## src/rtl/imem_loadable_if.sv

```systemverilog
// Load and fetch bus of the loadable instruction memory.
// master = program loader / fetch unit, slave = imem_loadable.
interface imem_loadable_if #(
  parameter int IW = 9,
  parameter int AW = 8
);
  logic          load_start;
  logic          load_valid;
  logic          load_ready;
  logic [IW-1:0] load_data;
  logic          load_last;
  logic          fetch_req;
  logic [AW-1:0] fetch_addr;
  logic [IW-1:0] instr;
  logic          instr_valid;

  modport master (
    output load_start, load_valid, load_data, load_last, fetch_req, fetch_addr,
    input  load_ready, instr, instr_valid
  );

  modport slave (
    input  load_start, load_valid, load_data, load_last, fetch_req, fetch_addr,
    output load_ready, instr, instr_valid
  );
endinterface

```

## src/rtl/imem_loadable.sv

```systemverilog
// Loadable instruction memory: valid/ready sequential load, 1-cycle registered fetch.
// Load stalls only outside LOAD (load_ready=0); fetches are serviced only in RUN.
module imem_loadable #(
  parameter int            IW  = 9,
  parameter int            AW  = 8,
  parameter logic [IW-1:0] NOP = '0
) (
  input  logic              clk,
  input  logic              reset,
  imem_loadable_if.slave    bus,
  output logic              done,
  output logic [AW:0]       prog_len,
  output logic              ready,
  output logic              load_ovf
);

  localparam int          DEPTH = 1 << AW;
  localparam logic [AW:0] FULL  = (AW+1)'(DEPTH);
  localparam logic [AW:0] LAST  = (AW+1)'(DEPTH - 1);
  localparam logic [AW:0] ONE   = (AW+1)'(1);

  typedef enum logic [1:0] {EMPTY, LOAD, RUN} state_t;

  state_t        state;
  logic [AW:0]   wp;
  logic [IW-1:0] mem [DEPTH];

  logic wr_en;
  logic in_range;

  // load_start in LOAD takes priority: the word presented alongside it is dropped.
  assign wr_en    = (state == LOAD) && bus.load_valid && !bus.load_start;
  assign in_range = ({1'b0, bus.fetch_addr} < prog_len);

  always_ff @(posedge clk) begin
    if (wr_en) begin
      mem[wp[AW-1:0]] <= bus.load_data;
    end
  end

  always_ff @(posedge clk or posedge reset) begin
    if (reset) begin
      state           <= EMPTY;
      wp              <= '0;
      prog_len        <= '0;
      done            <= 1'b0;
      load_ovf        <= 1'b0;
      ready           <= 1'b0;
      bus.load_ready  <= 1'b0;
      bus.instr       <= NOP;
      bus.instr_valid <= 1'b0;
    end else begin
      bus.instr_valid <= 1'b0;
      case (state)
        EMPTY: begin
          if (bus.load_start) begin
            state          <= LOAD;
            bus.load_ready <= 1'b1;
            wp             <= '0;
            done           <= 1'b0;
            load_ovf       <= 1'b0;
          end
        end

        LOAD: begin
          if (bus.load_start) begin
            wp <= '0;
          end else if (bus.load_valid) begin
            wp <= wp + ONE;
            if (bus.load_last) begin
              state          <= RUN;
              ready          <= 1'b1;
              bus.load_ready <= 1'b0;
              prog_len       <= wp + ONE;
            end else if (wp == LAST) begin
              // Memory full without an end marker: run what we have and flag it.
              state          <= RUN;
              ready          <= 1'b1;
              bus.load_ready <= 1'b0;
              prog_len       <= FULL;
              load_ovf       <= 1'b1;
            end
          end
        end

        RUN: begin
          if (bus.fetch_req) begin
            bus.instr_valid <= 1'b1;
            bus.instr       <= in_range ? mem[bus.fetch_addr] : NOP;
            if (!in_range) begin
              done <= 1'b1;
            end
          end
          // A fetch issued with load_start still completes against the old program.
          if (bus.load_start) begin
            state          <= LOAD;
            ready          <= 1'b0;
            bus.load_ready <= 1'b1;
            wp             <= '0;
            prog_len       <= '0;
            done           <= 1'b0;
            load_ovf       <= 1'b0;
          end
        end

        default: begin
          state          <= EMPTY;
          ready          <= 1'b0;
          bus.load_ready <= 1'b0;
        end
      endcase
    end
  end

endmodule

```

## src/flat_wrapper.sv

```systemverilog
// flat-port wrapper written by rule: the top's interface ports become plain ports
module imem_loadable_flat 
#(
  parameter int            IW  = 9,
  parameter int            AW  = 8,
  parameter logic [IW-1:0] NOP = '0
)
  (clk, reset, done, prog_len, ready, load_ovf, bus_load_start, bus_load_valid, bus_load_data, bus_load_last, bus_fetch_req, bus_fetch_addr, bus_load_ready, bus_instr, bus_instr_valid);
  imem_loadable_if #(.IW(IW), .AW(AW)) bus_i ();
  input  logic clk;
  input  logic reset;
  output logic done;
  output logic [AW:0] prog_len;
  output logic ready;
  output logic load_ovf;
  input wire logic [$bits(bus_i.load_start)-1:0] bus_load_start;
  input wire logic [$bits(bus_i.load_valid)-1:0] bus_load_valid;
  input wire logic [$bits(bus_i.load_data)-1:0] bus_load_data;
  input wire logic [$bits(bus_i.load_last)-1:0] bus_load_last;
  input wire logic [$bits(bus_i.fetch_req)-1:0] bus_fetch_req;
  input wire logic [$bits(bus_i.fetch_addr)-1:0] bus_fetch_addr;
  output wire logic [$bits(bus_i.load_ready)-1:0] bus_load_ready;
  output wire logic [$bits(bus_i.instr)-1:0] bus_instr;
  output wire logic [$bits(bus_i.instr_valid)-1:0] bus_instr_valid;
  assign bus_i.load_start = bus_load_start;
  assign bus_i.load_valid = bus_load_valid;
  assign bus_i.load_data = bus_load_data;
  assign bus_i.load_last = bus_load_last;
  assign bus_i.fetch_req = bus_fetch_req;
  assign bus_i.fetch_addr = bus_fetch_addr;
  assign bus_load_ready = bus_i.load_ready;
  assign bus_instr = bus_i.instr;
  assign bus_instr_valid = bus_i.instr_valid;
  imem_loadable #(.IW(IW), .AW(AW), .NOP(NOP)) u_core (.clk(clk), .reset(reset), .bus(bus_i), .done(done), .prog_len(prog_len), .ready(ready), .load_ovf(load_ovf));
endmodule
```

## config.mk

```make
export PLATFORM = asap7
export DESIGN_NAME = imem_loadable_flat
export DESIGN_NICKNAME = d
export VERILOG_FILES = /design/src/rtl/imem_loadable_if.sv /design/src/rtl/imem_loadable.sv /design/src/flat_wrapper.sv
export SDC_FILE = /design/constraint.sdc
export NUM_CORES = 2
export LEC_CHECK = 0
export BUFFER_PORTS_ARGS = -buffer_cell BUFx3_ASAP7_75t_R
export CORE_AREA = 1.2 1.2 50.8 51
export CORNER = BC
export CTS_BUF_LIST = BUFx8_ASAP7_75t_R
export DETAILED_ROUTE_END_ITERATION = 12
export DIE_AREA = 0 0 52 52.2
export PLACE_DENSITY_LB_ADDON = 0.25
export REMOVE_ABC_BUFFERS = 1
export SETUP_SLACK_MARGIN = 50.0
export SLEW_MARGIN = 20
export SYNTH_ARGS = -nofsm -noshare
export SYNTH_HDL_FRONTEND = slang
export SYNTH_SLANG_ARGS = --single-unit
```

## constraint.sdc

```tcl
# times in ps, capacitances in fF
create_clock -name clk -period 430 [get_ports clk]
set_input_delay 86 -clock clk [delete_from_list [all_inputs] [get_ports clk]]
set_output_delay 86 -clock clk [all_outputs]
set_load 1 [all_outputs]
```

After elaboration in Yosys (flattened, before gate mapping)
Memories as Yosys holds them, arrays and structs flattened.
Index checks and enable logic that the tools add are counted.
{"block": "totals", "regBits": 34, "ram_bits": 2304, "n_memories": 1}
{"block": "classes", "addsub": 1, "order_cmp": 1, "n_eq_ne": 14, "muxes": 40, "bitwise_logic": 1, "n_reduce_logical": 15}
{"name": "u_core.mem", "words": 256, "width": 9, "read_ports": 1, "rd_clocked_by_memory_dff": 0, "wr": 1, "line": "imem_loadable.sv:26", "rtl": "logic [IW-1:0] mem [DEPTH];"}
{"cell": "2-to-1 mux 9 bit", "n": 8}
{"cell": "case mux 9 bit (2 select lines)", "n": 2}
{"cell": "2-to-1 mux 1 bit", "n": 20}
{"cell": "inequality test 2 bit, second input constant", "n": 6}
{"cell": "inequality test 3 bit, second input constant", "n": 4}
{"cell": "2-to-1 mux 2 bit", "n": 5}
{"cell": "AND reduction 5 bit", "n": 2}
{"cell": "adder 9 x 1 -> 9 bit, second input constant", "n": 1}
{"cell": "equality test 9 x 8 -> 1 bit, second input constant", "n": 1}
{"cell": "< comparator 8 x 9 -> 1 bit", "n": 1}
{"cell": "AND reduction 4 bit", "n": 2}
{"cell": "case mux 1 bit (2 select lines)", "n": 3}
{"cell": "AND reduction 6 bit", "n": 1}
{"cell": "nonzero test 2 bit", "n": 3}
{"cell": "case mux 2 bit (2 select lines)", "n": 1}
{"cell": "case mux 1 bit (3 select lines)", "n": 1}
{"cell": "AND reduction 3 bit", "n": 1}
{"cell": "equality test 2 x 1 -> 1 bit, second input constant", "n": 1}
{"cell": "equality test 2 bit, second input constant", "n": 1}
{"cell": "logical AND 1 bit", "n": 2}
{"cell": "logical NOT 2 bit", "n": 1}
{"cell": "inequality test 2 x 1 -> 1 bit, second input constant", "n": 1}
{"cell": "AND reduction 2 bit", "n": 1}
{"cell": "OR reduction 2 bit", "n": 1}
{"cell": "2 further kinds", "n": 2}

Depth between registers and ports, before layout
{"block": "depth", "word_depth": 6, "ltp_mapped": 13, "ltp_nobuf": 8}

Least setup slack after synthesis
Ideal clock, no wire load.
{"block": "synth_path", "kind": "input port to flip-flop", "startpoint": "input bus_fetch_addr[0]", "endpoint": "register, netlist name u_core.bus.instr[3]", "t_arrival_ps": 298.7, "required_time_ps": 415.1, "path_slack_ps": 116.4, "cell_stages": 12, "n_path_buf": 5, "cell_sequence": "BUFx6f > BUFx12f > BUFx6f > BUFx3 > BUFx3 > OAI22x1 > AND3x1 > AOI221x1 > OAI21x1 > AND2x2 > AND5x1 > AO221x1"}
{"block": "synth_via", "elab_chain_len": 2, "word_cells_on_any_way": 3, "cone_classes": "1 x order compare; 1 x mux; 1 x memory"}
{"item": "start: declaration", "line": "flat_wrapper.sv:21", "rtl": "input wire logic [$bits(bus_i.fetch_addr)-1:0] bus_fetch_addr;"}
{"item": "memory (256 x 9 bit) / < comparator 8 x 9 -> 1 bit (equally long branches)"}
{"item": "2-to-1 mux 9 bit (*)", "line": "imem_loadable.sv:89", "rtl": "bus.instr <= in_range ? mem[bus.fetch_addr] : NOP;"}
Mark *: on every way between the ends. The rest lies on a longest branch, timed or not.
A chain may end at the register's enable or synchronous reset.

Worst setup path in the final report
{"block": "layout_path", "startpoint": "register u_core.state[0]", "endpoint": "memory u_core.mem[57][3]"}
{"block": "layout_via", "elab_chain_len": 5}
{"item": "start: declaration", "line": "imem_loadable.sv:24", "rtl": "state_t state;"}
{"item": "start signal: assignment", "line": "imem_loadable.sv:43", "rtl": "state <= EMPTY;"}
{"item": "start signal: assignment", "line": "imem_loadable.sv:57", "rtl": "state <= LOAD;"}
{"item": "start signal: assignment", "line": "imem_loadable.sv:71", "rtl": "state <= RUN;"}
{"item": "equality test 2 x 1 -> 1 bit", "line": "imem_loadable.sv:32", "rtl": "assign wr_en = (state == LOAD) && bus.load_valid && !bus.load_start;"}
{"item": "logical AND 1 bit (2 in series)", "line": "imem_loadable.sv:32"}
{"item": "2-to-1 mux 1 bit", "line": "imem_loadable.sv:36", "rtl": "if (wr_en) begin"}
{"item": "2-to-1 mux 1 bit (not written as such)", "line": "imem_loadable.sv:37", "rtl": "mem[wp[AW-1:0]] <= bus.load_data;"}
{"item": "end: declaration", "line": "imem_loadable.sv:26"}
Every way passes these cells.

==> impl_metrics.tcl <==
set metrics [dict create \
    routed-wl-m3_mm 19.2 \
    asyncSetResetFlopFracSynth 0.0141 \
    drv_slew 0 \
    rsz0062_at_grt "no" \
    fin_hold_ws_ps 16.5 \
    dieArea_sq_um 2710 \
    leakagePower_nw 1100 \
    min_path_cells 4 \
    path_clk_slew_ps 12 \
    worst_ep_arrival_time_ps 460 \
    overflow 0 \
    synth_area_sq_um 1590 \
    cp.depth 8 \
    fin_skew_ps 8.04 \
    grt_max_degree 88 \
    finalWirelength_mm 40.5 \
    grt_usage 0.172 \
    status "finished, final reports clean" \
    die_h_microns 52.2 \
    drive_above_1_share 0.257 \
    wl_m4_mm 6.98 \
    antenna_cells 0 \
    min_path_type "input pin to register" \
    fmax_ghz 2.69 \
    maxCapViolCount 0 \
    first_pass_iters 5 \
    synth_cell_types 46 \
    std_cell_rows 183 \
    ff2ff_setup_slack_ps 59 \
    start_util 0.650 \
    cp-start-kind "register" \
    ant_nets 0 \
    vdd.ir_drop.worst_mv 4.72 \
    drcViolationCount 0 \
    syn_to_final_growth_pct 2.74 \
    worstSkewPairLatency_ps 102 \
    core_sq_um 2450 \
    die_w_microns 52 \
    placed_area_sq_um 1570 \
    cp_num_buf_inv 2 \
    fin_area_sq_um 1630 \
    cts_made_buffers 284 \
    slowest_delay_ps 63 \
    cts_buffer_depth 4 \
    worstPathMaxFanout 17 \
    cp-end-kind "register" \
    worst_pin_slew_ps 247 \
    crit_required_ps 519 \
    syn_area_per_cell_sq_um 0.128 \
    yosys_warnings 1 \
    min_period_ps 371 \
    hold_viol 0 \
    slew_headroom 0.230 \
    wl_m2_mm 13.0 \
    layout.cells.non_filler 12700 \
    grt_pass1_vias 98300 \
    crit_chain "INVx4, AND4x1, AND3x1, AND2x2, BUFx3, NAND2x1, NAND2x1, OA21x2" \
    dp_cells 12300 \
    dp.final_hpwl_mm 25.8 \
    powerDensity_nw_per_um2 10300 \
    final_nets 12100 \
    criticalPathCategory "register to register" \
    setup_violations 0 \
    cts_root_buf "BUFx8" \
    vias 114000 \
    layout_common_cells "DFFHQNx1, AO21x1, NAND2x1" \
    cpLargestDelayFamily "simple AND/OR/NAND/NOR gates" \
    cts_resized 0 \
    yosysSeqAreaShare 0.430 \
    viasPerCell 8.94 \
    cts_sinks 2337 \
    ys_ff_latch 2337 \
    crit_slowest_cell "DFFASRHQNx1" \
    grt_pass1_wl_mm 58.7 \
    syn-instance-count 12400 \
    cp_common_cell "NAND2x1" \
    tns_ps 0 \
    ff2ff_path_depth 8 \
    drt_first_iter_violations 3066 \
    gp_congestion 0.613 \
    final_common_cell "DFFHQNx1" \
    avgRoutedWirePerCell_microns 3.18 \
    fillers 12000 \
    synth_flop_cell "DFFHQNx1" \
    cts_tree "built" \
    ctsHtreeMaxLevel 5 \
    io_pins 46 \
    io_buffers 45 \
    fin_crit_sh 0.864 \
]
per-layer routing:
metal	part of all wire	vias to the layer above	global-route usage
M6	0.00064	0	0
M1	-	41200	-
M3	0.47	9550	0.346
M4	0.17	904	0.0586
M2	0.32	62100	0.401
M7	0	-	0
M5	0.031	20	0.0351
power by group:
| group | internal [mW] | switching (mW) | total (mW) | leakage, nW |
|---|---|---|---|---|
| Sequential | 8.40 | 0.110 | 8.51 | 309 |
| Clock | 3.70 | 3.00 | 6.70 | 55.2 |
| Combinational | 0.716 | 0.939 | 1.66 | 735 |
path summary, 6_finish.rpt:
| path | start | endpoint |
|---|---|---|
| setup / recovery | u_core.state[0]$_DFFE_PP0P_ | u_core.mem[57][3]$_DFFE_PP_ |
| hold / removal | bus_load_start | u_core.load_ovf$_DFFE_PP0P_ |
| setup reg to reg | u_core.state[0]$_DFFE_PP0P_ | u_core.mem[57][3]$_DFFE_PP_ |
| hold reg to reg | u_core.mem[177][7]$_DFFE_PP_ | u_core.mem[177][7]$_DFFE_PP_ |
| max in group asynchronous | reset | u_core.bus.instr[1]$_DFFE_PP0P_ |
| min in group asynchronous | reset | u_core.bus.instr_valid$_DFF_PP0_ |
logic make-up after synthesis:
kind of cell	synth area share
and+or+nand+nor	0.227
AOI/OAI and AO/OA	0.265
DFF	0.430
buffers and inverters	0.0771
xor gates and xnor gates	0.000202
other	0.0000275
state kept, by name, indices dropped and copies added, names as in the netlist:
name and cells:
u_core.bus.instr 9, u_core.bus.instr_valid 1, u_core.done 1, u_core.load_ovf 1
u_core.mem 2304, u_core.prog_len 9, u_core.ready 1, u_core.state 2
u_core.wp 9
per-stage QoR:
stage	power, mW	util	setup WS, ps
finish	16.9	0.668	58.6
global route	17.1	0.668	57.3
CTS	16.8	0.667	69.6
detailed placement	10.4	0.640	15.1
global placement	10.4	0.640	11.5
floorplan	9.75	-	-656
repair_timing:
item	4_1_cts	5_1_grt
hold buffers	4	0
endpoints found under the setup margin	0	0
setup buffers	0	0
hold endpoints to repair	4	0
worst min-delay path: stages:
cell     delay, ps
BUFx2           10
BUFx3           14
BUFx2           14
AOI22x1          6
cell usage after synthesis (33+ instances only):
library cell | instances | area share
BUFx2 | 930 | 0.043
OA211x2 | 818 | 0.060
OR2x2 | 164 | 0.0090
OA33x2 | 65 | 0.0060
AO32x1 | 42 | 0.0031
OAI21x1 | 77 | 0.0056
DFFASRHQNx1 | 33 | 0.0079
AND2x2 | 238 | 0.013
OA21x2 | 919 | 0.059
NAND2x1 | 1777 | 0.098
INVx1 | 845 | 0.023
BUFx3 | 173 | 0.0095
OR4x1 | 116 | 0.0074
OR3x1 | 33 | 0.0018
AND2x4 | 41 | 0.0038
AOI21x1 | 33 | 0.0024
AO221x1 | 62 | 0.0057
AO21x1 | 1855 | 0.10
NOR2x1 | 1160 | 0.064
AOI211x1 | 102 | 0.011
DFFHQNx1 | 2304 | 0.42
AO33x2 | 33 | 0.0030
AND3x1 | 521 | 0.029
area by class of cell:
cell class	instances	area (sq um)	share of cell area
Sequential cell	2337	684	0.419
Timing Repair Buffer	453	47.9	0.0293
Tap cell	458	13.4	0.00818
Clock buffer	347	60.7	0.0372
Inverter	847	37.2	0.0228
Clock inverter	112	5.42	0.00332
Multi-Input combinational cell	8137	783	0.479
Tie cell	33	1.44	0.000884
No activity file was read; power rests on OpenSTA's default activity.
